$ cat src/rtl/apb_req_arbiter_pkg.sv
// Shared definitions for the APB requester arbiter: FSM encoding and bus widths.
package apb_arb_defs;

  localparam int APB_AW = 32;
  localparam int APB_DW = 32;

  typedef enum logic [1:0] {
    IDLE  = 2'd0,
    ISSUE = 2'd1,
    WAIT  = 2'd2,
    RESP  = 2'd3
  } arb_state_t;

endpackage

$ cat src/rtl/apb_req_arbiter_rr_picker.sv
// Round-robin picker: first set request scanning upward from i_ptr, wrapping at NUM_REQ.
module rr_picker #(
  parameter int NUM_REQ = 2,
  parameter int ID_W    = 1
) (
  input  logic [NUM_REQ-1:0] i_req,
  input  logic [ID_W-1:0]    i_ptr,
  output logic [NUM_REQ-1:0] o_grant,
  output logic [ID_W-1:0]    o_grant_id,
  output logic               o_any
);

  logic [ID_W:0]   w_sum;
  logic [ID_W-1:0] w_idx;

  // Scan offsets from farthest to nearest so the nearest set bit overwrites the rest.
  always_comb begin
    o_grant    = '0;
    o_grant_id = '0;
    o_any      = |i_req;
    w_sum      = '0;
    w_idx      = '0;
    for (int off = NUM_REQ - 1; off >= 0; off--) begin
      w_sum = {1'b0, i_ptr} + (ID_W+1)'(off);
      if (w_sum >= (ID_W+1)'(NUM_REQ)) begin
        w_sum = w_sum - (ID_W+1)'(NUM_REQ);
      end
      w_idx = w_sum[ID_W-1:0];
      if (i_req[w_idx]) begin
        o_grant        = '0;
        o_grant[w_idx] = 1'b1;
        o_grant_id     = w_idx;
      end
    end
  end

endmodule

$ cat src/rtl/apb_req_arbiter.sv
// Shares one APB master among NUM_REQ requesters: round-robin accept, one-cycle
// transEn, completion tracked from the bus handshake, read data routed back.
module apb_req_arbiter
  import apb_arb_defs::*;
#(
  parameter int NUM_REQ = 2,
  parameter int ID_W    = 1
) (
  input  logic                    PCLK,
  input  logic                    PRESETn,
  input  logic [NUM_REQ-1:0]      req_valid,
  input  logic [NUM_REQ-1:0]      req_write,
  input  logic [NUM_REQ*APB_AW-1:0] req_addr,
  input  logic [NUM_REQ*APB_DW-1:0] req_wdata,
  output logic [NUM_REQ-1:0]      req_ready,
  output logic [NUM_REQ-1:0]      rsp_valid,
  output logic [APB_DW-1:0]       rsp_rdata,
  output logic                    m_trans_en,
  output logic                    m_write,
  output logic [APB_AW-1:0]       m_addr,
  output logic [APB_DW-1:0]       m_wdata,
  input  logic                    apb_psel,
  input  logic                    apb_penable,
  input  logic                    apb_pready,
  input  logic [APB_DW-1:0]       apb_prdata,
  output logic                    busy,
  output logic [ID_W-1:0]         grant_id,
  output arb_state_t              dbg_state
);

  arb_state_t          r_state;
  arb_state_t          w_next;
  logic [ID_W-1:0]     r_rr_ptr;
  logic [ID_W-1:0]     r_grant_id;
  logic                r_write;
  logic [APB_AW-1:0]   r_addr;
  logic [APB_DW-1:0]   r_wdata;
  logic [APB_DW-1:0]   r_rdata;

  logic [NUM_REQ-1:0]  w_grant;
  logic [ID_W-1:0]     w_win_id;
  logic                w_any;
  logic                w_accept;
  logic                w_xfer_done;
  logic [APB_AW-1:0]   w_sel_addr;
  logic [APB_DW-1:0]   w_sel_wdata;

  rr_picker #(
    .NUM_REQ (NUM_REQ),
    .ID_W    (ID_W)
  ) u_picker (
    .i_req      (req_valid),
    .i_ptr      (r_rr_ptr),
    .o_grant    (w_grant),
    .o_grant_id (w_win_id),
    .o_any      (w_any)
  );

  assign w_accept    = (r_state == IDLE) && w_any;
  assign w_xfer_done = apb_psel & apb_penable & apb_pready;

  always_comb begin
    w_sel_addr  = req_addr[APB_AW*int'(w_win_id) +: APB_AW];
    w_sel_wdata = req_wdata[APB_DW*int'(w_win_id) +: APB_DW];
  end

  always_ff @(posedge PCLK or negedge PRESETn) begin
    if (!PRESETn) begin
      r_state <= IDLE;
    end else begin
      r_state <= w_next;
    end
  end

  always_comb begin
    w_next = r_state;
    case (r_state)
      IDLE:    if (w_any) w_next = ISSUE;
      ISSUE:   w_next = WAIT;
      WAIT:    if (w_xfer_done) w_next = RESP;
      RESP:    w_next = IDLE;
      default: w_next = IDLE;
    endcase
  end

  // Valid/ready: a requester is accepted in the IDLE cycle where its req_valid and
  // req_ready are both high; ready is held low while reset is asserted.
  always_comb begin
    req_ready  = '0;
    rsp_valid  = '0;
    m_trans_en = 1'b0;
    busy       = (r_state != IDLE);
    if (r_state == IDLE && PRESETn) begin
      req_ready = w_grant;
    end
    if (r_state == ISSUE) begin
      m_trans_en = 1'b1;
    end
    if (r_state == RESP) begin
      rsp_valid[r_grant_id] = 1'b1;
    end
  end

  // The command registers move only on an accept edge, keeping the master's
  // pass-through address/data stable for the whole transfer.
  always_ff @(posedge PCLK or negedge PRESETn) begin
    if (!PRESETn) begin
      r_rr_ptr   <= '0;
      r_grant_id <= '0;
      r_write    <= 1'b0;
      r_addr     <= '0;
      r_wdata    <= '0;
      r_rdata    <= '0;
    end else begin
      if (w_accept) begin
        r_write    <= req_write[w_win_id];
        r_addr     <= w_sel_addr;
        r_wdata    <= w_sel_wdata;
        r_grant_id <= w_win_id;
      end
      if (r_state == WAIT && w_xfer_done) begin
        r_rdata <= apb_prdata;
      end
      if (r_state == RESP) begin
        r_rr_ptr <= (r_grant_id == ID_W'(NUM_REQ - 1)) ? '0 : r_grant_id + ID_W'(1);
      end
    end
  end

  assign m_write   = r_write;
  assign m_addr    = r_addr;
  assign m_wdata   = r_wdata;
  assign rsp_rdata = r_rdata;
  assign grant_id  = r_grant_id;
  assign dbg_state = r_state;

endmodule

$ cat config.mk
export PLATFORM = asap7
export DESIGN_NAME = apb_req_arbiter
export DESIGN_NICKNAME = d
export VERILOG_FILES = /design/src/rtl/apb_req_arbiter_pkg.sv /design/src/rtl/apb_req_arbiter_rr_picker.sv /design/src/rtl/apb_req_arbiter.sv
export SDC_FILE = /design/constraint.sdc
export NUM_CORES = 1
export LEC_CHECK = 0
export BUFFER_PORTS_ARGS = -buffer_cell BUFx2_ASAP7_75t_R
export CELL_PAD_IN_SITES_DETAIL_PLACEMENT = 1
export CELL_PAD_IN_SITES_GLOBAL_PLACEMENT = 1
export CORE_MARGIN = 0.75
export CORE_UTILIZATION = 41
export CORNER = WC
export CTS_BUF_LIST = BUFx16f_ASAP7_75t_R
export DETAILED_ROUTE_END_ITERATION = 12
export PLACE_DENSITY_LB_ADDON = 0.1
export SLEW_MARGIN = 20
export SYNTH_ARGS = -nofsm -noshare
export SYNTH_HDL_FRONTEND = slang
export SYNTH_SLANG_ARGS = --single-unit
$ cat constraint.sdc
# times in ps, capacitances in fF
create_clock -name PCLK -period 1030 [get_ports PCLK]
set_input_delay 51.5 -clock PCLK [delete_from_list [all_inputs] [get_ports PCLK]]
set_output_delay 51.5 -clock PCLK [all_outputs]
set_load 2 [all_outputs]
==> results of run 1 <==
-- per-stage QoR --
step | instances | hold slack, ps | setup slack, ps | total power, mW | util, %
after floorplan | 704 | 23.3 | 671 | 0.392 | -
final | 1055 | 15.0 | 460 | 0.554 | 54.9
after global routing | 1055 | 11.7 | 450 | 0.575 | 54.9
after global placement | 1036 | 87.6 | 424 | 0.465 | 52.8
after CTS | 1051 | 10.3 | 446 | 0.554 | 54.4
after detailed placement | 1036 | 87.9 | 421 | 0.471 | 52.8
-- layout make-up --
class | instances | area (um2)
tie | 101 | 4.42
timing repair buffer | 286 | 21.8
clock inverter | 6 | 0.379
multi-input combinational | 343 | 37.8
sequential | 101 | 38.3
clock buffer | 9 | 2.89
tap | 106 | 3.09
fill | 1551 | 93.1
inverter | 103 | 4.56
-- registers in the layout, summed over array words and instances, names as in the netlist --
register / cells
r_rr_ptr: 1
m_wdata: 32
grant_id: 1
rsp_rdata: 32
m_write: 1
dbg_state: 2
m_addr: 32
-- cells in the final DEF (no fill, tap or decap), drive strengths merged --
cell type,instances
OR2,1
BUF,295
OA211,1
AND3,1
NAND2,67
TIEHI,101
AND2,4
AOI21,32
AND5,1
INV,109
AND4,2
OR3,1
OA22,65
DFFASRHQN,101
XOR2,1
OAI21,65
AO21,33
NOR2,2
OA21,67
-- power by group --
group	switching [mW]	total, mW	leakage, nW	internal, mW
combinational	0.147	0.283	704	0.135
sequential	0.0232	0.189	257	0.165
clock	0.0344	0.0827	68.6	0.0483
total	0.204	0.554	1030	0.349
-- final timing paths --
| path | startpoint | to |
|---|---|---|
| setup / recovery | dbg_state[0] | m_addr[14] |
| setup reg to reg | dbg_state[0] | m_addr[14] |
| max in group asynchronous | PRESETn | m_wdata[17] |
| min in group asynchronous | PRESETn | m_wdata[13] |
| hold reg to reg | m_wdata[6] | m_wdata[6] |
| hold / removal | apb_prdata[27] | rsp_rdata[27] |
-- logic make-up after synthesis --
group | share of synthesized area [%]
AO/OA/AOI/OAI | 35.9
buffers and inverters | 10.9
other | 0.0512
flip-flops | 44.8
XOR/XNOR | 0.188
AND/OR/NAND/NOR | 8.16
-- synthesized netlist by cell type (2+ instances only) --
master	n
DFFASRHQNx1_ASAP7_75t_R	101
AOI21x1_ASAP7_75t_R	32
NAND2x1_ASAP7_75t_R	67
AND2x2_ASAP7_75t_R	4
OA22x2_ASAP7_75t_R	65
INVx1_ASAP7_75t_R	102
NOR2x1_ASAP7_75t_R	2
OAI21x1_ASAP7_75t_R	65
AND4x1_ASAP7_75t_R	2
BUFx2_ASAP7_75t_R	29
OA21x2_ASAP7_75t_R	67
BUFx6f_ASAP7_75t_R	2
AO21x1_ASAP7_75t_R	33
BUFx3_ASAP7_75t_R	23
-- metal layers --
| layer | vias up | GRT usage, % | wire, um |
|---|---|---|---|
| M7 | - | 0 | 0 |
| M6 | 0 | 0 | 0 |
| M5 | 0 | 4.13 | 144 |
| M4 | 162 | 4.58 | 263 |
| M3 | 458 | 22.1 | 1100 |
| M2 | 3787 | 21.3 | 735 |
| M1 | 2573 | - | - |
==> run_results.csv, run 1 <==
group,metric,value,unit
status,outcome,"completed",
sta,finalClockSkew,4.73,ps
detailed_routing,post-route-drc-count,0,
power,peakVddDrop,1660,uV
final_layout,synthToLayoutAreaGrowth,32.6,%
detailed_routing,initial_drc_count,197,
logic_synthesis,yosysTopAreaCellShare,44.8,%
worst_hold_path,holdCritPathClass,"input port to register",
detailed_routing,first_pass_iters,3,
setup_path,slowest_delay,136,ps
setup_path,crit_path_frequent_cell,"BUFx10_ASAP7_75t_R",
cts,post_cts_hold_buffer_count,0,
job,drv_cap,0,
setup_path,flop_to_flop_setup_slack,460,ps
detailed_routing,routed-via-count,6980,
sta,normalized_max_slew_margin,25.0,%
sta,timing_worst_slew_pin_value,240,ps
worst_hold_path,hold-path-cell-count,2,
cts,cts_setup_buffers,0,
detailed_routing,route.final.wire_length,2240,um
global_route,grt_use_total,10.6,%
final_layout,antenna_cells,0,
logic_synthesis,yosysUniqueCellTypes,24,
floorplan,design.die.area,254,um2
logic_synthesis,yosys_most_used_dff,"DFFASRHQNx1_ASAP7_75t_R",
setup_path,r2r_worst_path_depth,6,
cts,post_cts.resized_instances,0,
floorplan,core,206,um2
logic_synthesis,netlist_top_cells_area,"DFFASRHQNx1_ASAP7_75t_R 45%, OA22x2_ASAP7_75t_R 11%, OAI21x1_ASAP7_75t_R 8.9%, OA21x2_ASAP7_75t_R 8.0%, NAND2x1_ASAP7_75t_R 6.9%",
sta,setup_viol,0,
sta,timing_max_transition_violations_final,0,
global_route,grt_first_pass_wirelength,3430,um
cts,numCtsBuffers,9,
final_layout,fin_nets,1114,
place,gp_congestion,0.585,
logic_synthesis,synth_area_leader_cell,"DFFASRHQNx1_ASAP7_75t_R",
setup_path,path_class,"register to register",
setup_path,worst_path_max_delay_cell,"DFFASRHQNx1_ASAP7_75t_R",
global_route,gr-total-overflow,0,
detailed_routing,detail_route_antenna_nets,0,
floorplan,floorplan.initialDensity,41.4,%
cts,clock_tree.buffer_depth,2,
sta,layout_min_cycle_time,570,ps
place,place.port_buffers,274,
cts,worst_skew_pair.late_latency,66,ps
setup_path,path_cells,"OA211x2, BUFx10, BUFx10, BUFx5, OAI21x1, OA22x2",
power,power_per_cell_area,4900,mW/mm2
sta,final_min_period_over_clock_period,55.3,%
cts,clk_pin_slew_worst_paths,18,ps
cts,cts-root-buf,"BUFx16f_ASAP7_75t_R",
cts,clock_tree_from_tritoncts,"built",
cts,cts_num_sinks,101,
floorplan,placement_rows,53,
setup_path,nature_of_the_critical_path_startpoint,"register",
detailed_routing,wl_per_cell,2.12,um
logic_synthesis,seq_area_frac_synth,44.8,%
setup_path,cp_data_arrival_time,604,ps
setup_path,cp-end-kind,"register",
floorplan,die_height,15.9,um
logic_synthesis,synth-seq-cells,101,
global_route,first_global_vias,7144,
logic_synthesis,post_synthesis_cells,604,
logic_synthesis,syn_area,85.4,um2
setup_path,cp.required,1064,ps
power,p_leak,1030,nW
setup_path,critical_path_buf_inv_count,3,
detailed_routing,avgViaCountPerCell,6.62,
logic_synthesis,synth_async_reset_ratio,100,%
logic_synthesis,synthesis_warnings,1,
floorplan,floorplan.die.width,15.9,um
final_layout,final_design_area_no_fill,113,um2
cts,cts_max_level,3,
sta,timing.setup.tns,0,ps
sta,hold_violations,0,
sta,rsz0062_at_grt,"false",
place,post_dp_cell_area,109,um2
global_route,grt_max_degree,75,
setup_path,cp_top_family,"buffers and inverters",
final_layout,drive_gt1_share,46.5,%
floorplan,top_level_ports,275,
place,place_hpwl,1690,um
setup_path,crit_path_max_fanout,59,
logic_synthesis,mean_area_per_synthesized_cell,0.141,um2
sta,fmaxAchievable,1760,MHz
setup_path,path_depth,6,
Power figures use the tool's default switching activity.
==> run 2, diff against run 1 <==
- CORE_UTILIZATION: 41 -> 38
- clock period: 1030 -> 595 ps (I/O delays scaled with it)
==> run_results.csv, run 2 (synthesis gave the netlist of run 1 again) <==
group,metric,value,unit
floorplan,floorplan.initialDensity,38.4,%
global_route,globalRoutem2Util,20.0,%
cts,clock_tree.buffer_depth,2,
final_layout,final_core_util,52.0,%
final_layout,final_design_area_no_fill,116,um2
global_route,grt_util_m4,5.44,%
sta,final_min_period_over_clock_period,75.4,%
sta,hold_violations,0,
global_route,gr-total-overflow,0,
cts,clk_pin_slew_worst_paths,18,ps
floorplan,design.die.area,272,um2
setup_path,cp_data_arrival_time,419,ps
global_route,first_global_vias,7295,
power,power_per_cell_area,8280,mW/mm2
final_layout,layout.cells.most_common_list,"306 x BUFx2_ASAP7_75t_R, 104 x INVx1_ASAP7_75t_R, 101 x DFFASRHQNx1_ASAP7_75t_R, 101 x TIEHIx1_ASAP7_75t_R",
detailed_routing,wl_per_cell,2.12,um
floorplan,die_height,16.5,um
power,peakVddDrop,2410,uV
floorplan,top_level_ports,275,
global_route,grt_first_pass_wirelength,3560,um
detailed_routing,route.final.wire_length,2310,um
global_route,grt_max_degree,56,
sta,setup_viol,0,
place,gp_congestion,0.540,
setup_path,cp.required,565,ps
detailed_routing,avgViaCountPerCell,6.44,
floorplan,floorplan.die.width,16.5,um
sta,normalized_max_slew_margin,34.6,%
setup_path,flop_to_flop_setup_slack,153,ps
global_route,grt_use_total,10.3,%
power,p_leak,1050,nW
final_layout,synthToLayoutAreaGrowth,35.4,%
cts,cts_max_level,3,
floorplan,core,222,um2
setup_path,r2r_worst_path_depth,6,
floorplan,placement_rows,55,
global_route,globalRoutem3Util,21.4,%
setup_path,crit_path_max_fanout,34,
final_layout,most_frequent_standard_cell_in_the_layout_excluding_fill_and_tap_cells,"BUFx2_ASAP7_75t_R",
sta,fmaxAchievable,2230,MHz
sta,timing_max_transition_violations_final,0,
detailed_routing,routed-via-count,7047,
cts,cts-root-buf,"BUFx16f_ASAP7_75t_R",
cts,post_cts.resized_instances,0,
place,post_dp_cell_area,110,um2
detailed_routing,first_pass_iters,3,
place,place_hpwl,1700,um
cts,worst_skew_pair.late_latency,68,ps
final_layout,drive_gt1_share,48.2,%
cts,clock_tree_from_tritoncts,"built",
cts,cts_setup_buffers,0,
detailed_routing,detail_route_antenna_nets,0,
setup_path,cp-end-kind,"primary output",
sta,timing.setup.tns,0,ps
sta,layout_min_cycle_time,449,ps
place,place.port_buffers,274,
sta,finalClockSkew,6.08,ps
job,drv_cap,0,
sta,timing_worst_slew_pin_value,209,ps
detailed_routing,post-route-drc-count,0,
detailed_routing,initial_drc_count,116,
status,outcome,"completed",
final_layout,fin_nets,1148,
worst_hold_path,holdCritPathClass,"input port to async pin",
final_layout,antenna_cells,0,
sta,rsz0062_at_grt,"false",
setup_path,nature_of_the_critical_path_startpoint,"register",
cts,numCtsBuffers,9,
global_route,top_usage_layer,"M3",
setup_path,path_class,"register to primary output",
cts,cts_num_sinks,101,
## run 2: metal layers
layer | vias to the layer above | wire, um
M1 | 2642 | -
M2 | 3792 | 761
M5 | 0 | 142
M6 | 0 | 0
M4 | 163 | 283
M7 | - | 0
M3 | 450 | 1130
## run 2: repair_timing
item | 4_1_cts | 5_1_grt
hold buffers | 33 | 0
endpoints found under the setup margin | 0 | 0
endpoints found under the hold margin | 36 | 0
## run 2: layout make-up
class	instances	area, um2
multi-input combinational	343	37.8
tie	101	4.42
fill	1613	107
timing repair buffer	320	24.1
inverter	103	4.55
sequential	101	38.3
clock inverter	7	0.423
tap	110	3.21
clock buffer	9	2.89
## run 2: final timing paths
path                               start            end
max                         dbg_state[1]   dbg_state[1]
min                              PRESETn  rsp_rdata[19]
max reg2reg                 dbg_state[0]   rsp_rdata[4]
min reg2reg                   m_wdata[8]     m_wdata[8]
max in group asynchronous        PRESETn     m_wdata[4]
min in group PCLK          apb_prdata[3]   rsp_rdata[3]
## run 2: report_power, final
| part | switching [mW] | leakage [nW] | internal (mW) |
|---|---|---|---|
| clock network | 0.0616 | 69.0 | 0.0839 |
| registers | 0.0402 | 257 | 0.286 |
| logic | 0.253 | 727 | 0.231 |
| total | 0.355 | 1050 | 0.601 |
## run 2: critical path, cell delays in order (launching register included)
cell                     delay [ps]
DFFASRHQNx1_ASAP7_75t_R         136
INVx2_ASAP7_75t_R                28
BUFx3_ASAP7_75t_R               108
BUFx2_ASAP7_75t_R                70
## run 2: metrics by stage
step	worst slack, ps	std cells	power [mW]	hold WS, ps
2_1_floorplan	236	704	0.678	1.50
3_3_place_gp	170	1043	0.804	65.9
3_5_place_dp	158	1045	0.814	66.2
4_1_cts	142	1094	0.963	15.5
5_1_grt	126	1094	0.996	15.0
6_report	146	1094	0.957	14.9
==> run 3, diff against run 2 <==
- CORE_UTILIZATION: 38 -> 35
- clock period: 595 -> 380 ps (I/O delays scaled with it)
==> run_results.csv, run 3 (synthesis gave the netlist of run 1 again) <==
group,metric,value,unit
status,outcome,"completed",
final_layout,drive_gt1_share,49.2,%
final_layout,antenna_cells,0,
setup_path,path_class,"register to primary output",
setup_path,nature_of_the_critical_path_startpoint,"register",
sta,setup_viol,0,
setup_path,r2r_worst_path_depth,4,
floorplan,placement_rows,57,
cts,numCtsBuffers,9,
global_route,grt_max_degree,55,
sta,layout_min_cycle_time,364,ps
global_route,grt_use_total,9.93,%
place,place_hpwl,1800,um
cts,cts_setup_buffers,0,
power,internal-power,0.952,mW
detailed_routing,first_pass_iters,4,
place,gp_congestion,0.530,
power,clockPowerShare,16.0,%
power,total_power,1.53,mW
final_layout,final_cell_count_no_fill,1113,
power,switching_share,37.6,%
sta,final_min_period_over_clock_period,95.8,%
worst_hold_path,hold-path-cell-count,3,
final_layout,layout.cells.most_common_list,"314 x BUFx2_ASAP7_75t_R, 101 x INVx1_ASAP7_75t_R, 101 x DFFASRHQNx1_ASAP7_75t_R, 101 x TIEHIx1_ASAP7_75t_R",
power,seqPwrFrac,33.0,%
detailed_routing,avgViaCountPerCell,6.48,
floorplan,die_height,17.1,um
sta,finalClockSkew,4.60,ps
cts,clock_tree.buffer_depth,2,
floorplan,core,240,um2
cts,cts_num_sinks,101,
power,power_per_cell_area,13000,mW/mm2
cts,clock_tree_from_tritoncts,"built",
sta,fmaxAchievable,2750,MHz
sta,rsz0062_at_grt,"false",
job,drv_cap,0,
cts,worst_skew_pair.late_latency,67,ps
cts,cts_max_level,3,
place,dpl.cell_count,1063,
sta,timing_worst_slew_pin_value,178,ps
final_layout,final_core_util,49.0,%
cts,clk_pin_slew_worst_paths,21,ps
final_layout,most_frequent_standard_cell_in_the_layout_excluding_fill_and_tap_cells,"BUFx2_ASAP7_75t_R",
place,place.port_buffers,274,
final_layout,fin_nets,1163,
detailed_routing,routed-via-count,7213,
final_layout,synthToLayoutAreaGrowth,37.9,%
floorplan,top_level_ports,275,
power,p_leak,1080,nW
setup_path,cp-end-kind,"primary output",
power,combPwrFrac,50.9,%
power,power.switching,0.574,mW
sta,timing.setup.tns,0,ps
detailed_routing,route.final.wire_length,2390,um
floorplan,design.die.area,293,um2
sta,hold_violations,0,
sta,finalHoldWorstSlack,6.65,ps
floorplan,floorplan.initialDensity,35.6,%
detailed_routing,wl_per_cell,2.15,um
detailed_routing,post-route-drc-count,0,
setup_path,cp_data_arrival_time,345,ps
setup_path,cp.required,361,ps
detailed_routing,detail_route_antenna_nets,0,
floorplan,floorplan.die.width,17.1,um
global_route,grt_first_pass_wirelength,3780,um
detailed_routing,initial_drc_count,98,
sta,timing_max_transition_violations_final,0,
setup_path,crit_path_max_fanout,34,
worst_hold_path,holdCritPathClass,"input port to register",
power,peakVddDrop,3910,uV
cts,cts-root-buf,"BUFx16f_ASAP7_75t_R",
sta,normalized_max_slew_margin,44.4,%
global_route,first_global_vias,7605,
global_route,gr-total-overflow,0,
## run 3: final timing paths
kind                               startpoint            to  slack, ps
worst max-delay path             dbg_state[1]  dbg_state[1]         16
min in group asynchronous             PRESETn    m_wdata[2]         25
worst max register to register   dbg_state[1]    m_addr[27]         18
worst min-delay path            apb_prdata[7]  rsp_rdata[7]          7
worst min register to register    m_wdata[20]   m_wdata[20]        106
max in group asynchronous             PRESETn   m_wdata[12]        281
## run 3: layer usage
metal  up-vias  wire (um)  global-route usage [%]
M1        2672          -                       -
M2        3937        852                    20.9
M3         452       1170                    20.4
M4         150        249                    4.36
M5           2        112                    3.04
M6           0          0                       0
M7           -          0                       0
## run 3: final cells by class
cell class | instances | area, um2
Tap cell | 114 | 3.32
Fill cell | 1717 | 122
Multi-Input combinational cell | 343 | 37.8
Inverter | 103 | 4.55
Clock inverter | 7 | 1.12
Tie cell | 101 | 4.42
Timing Repair Buffer | 335 | 25.4
Clock buffer | 9 | 2.89
Sequential cell | 101 | 38.3
## run 3: metrics by stage
step | setup WS (ps) | area, um2
final | 16.0 | 118
after CTS | 3.08 | 118
after global routing | 1.31 | 118
after detailed placement | 19.6 | 111
after global placement | 27.6 | 111
after floorplan | 21.1 | 89.8
## run 3: timing repair
action,4_1_cts,5_1_grt
setup endpoints to repair,1,1
gates cloned,0,0
hold endpoints to repair,45,0
gates resized for setup,2,1
hold buffers,34,0
## run 3: power by group through the flow
stage	clock network [mW]	logic [mW]	registers, mW
after global routing	0.255	0.823	0.513
after global placement	0	0.765	0.508
after CTS	0.247	0.785	0.506
final	0.245	0.778	0.505
after floorplan	0	0.559	0.502
after detailed placement	0	0.777	0.510
## run 3: critical path, stage by stage, from the launching register on
cell and delay (ps):
DFFASRHQNx1_ASAP7_75t_R 94, BUFx2_ASAP7_75t_R 56, INVx2_ASAP7_75t_R 21, BUFx10_ASAP7_75t_R 56, BUFx2_ASAP7_75t_R 48
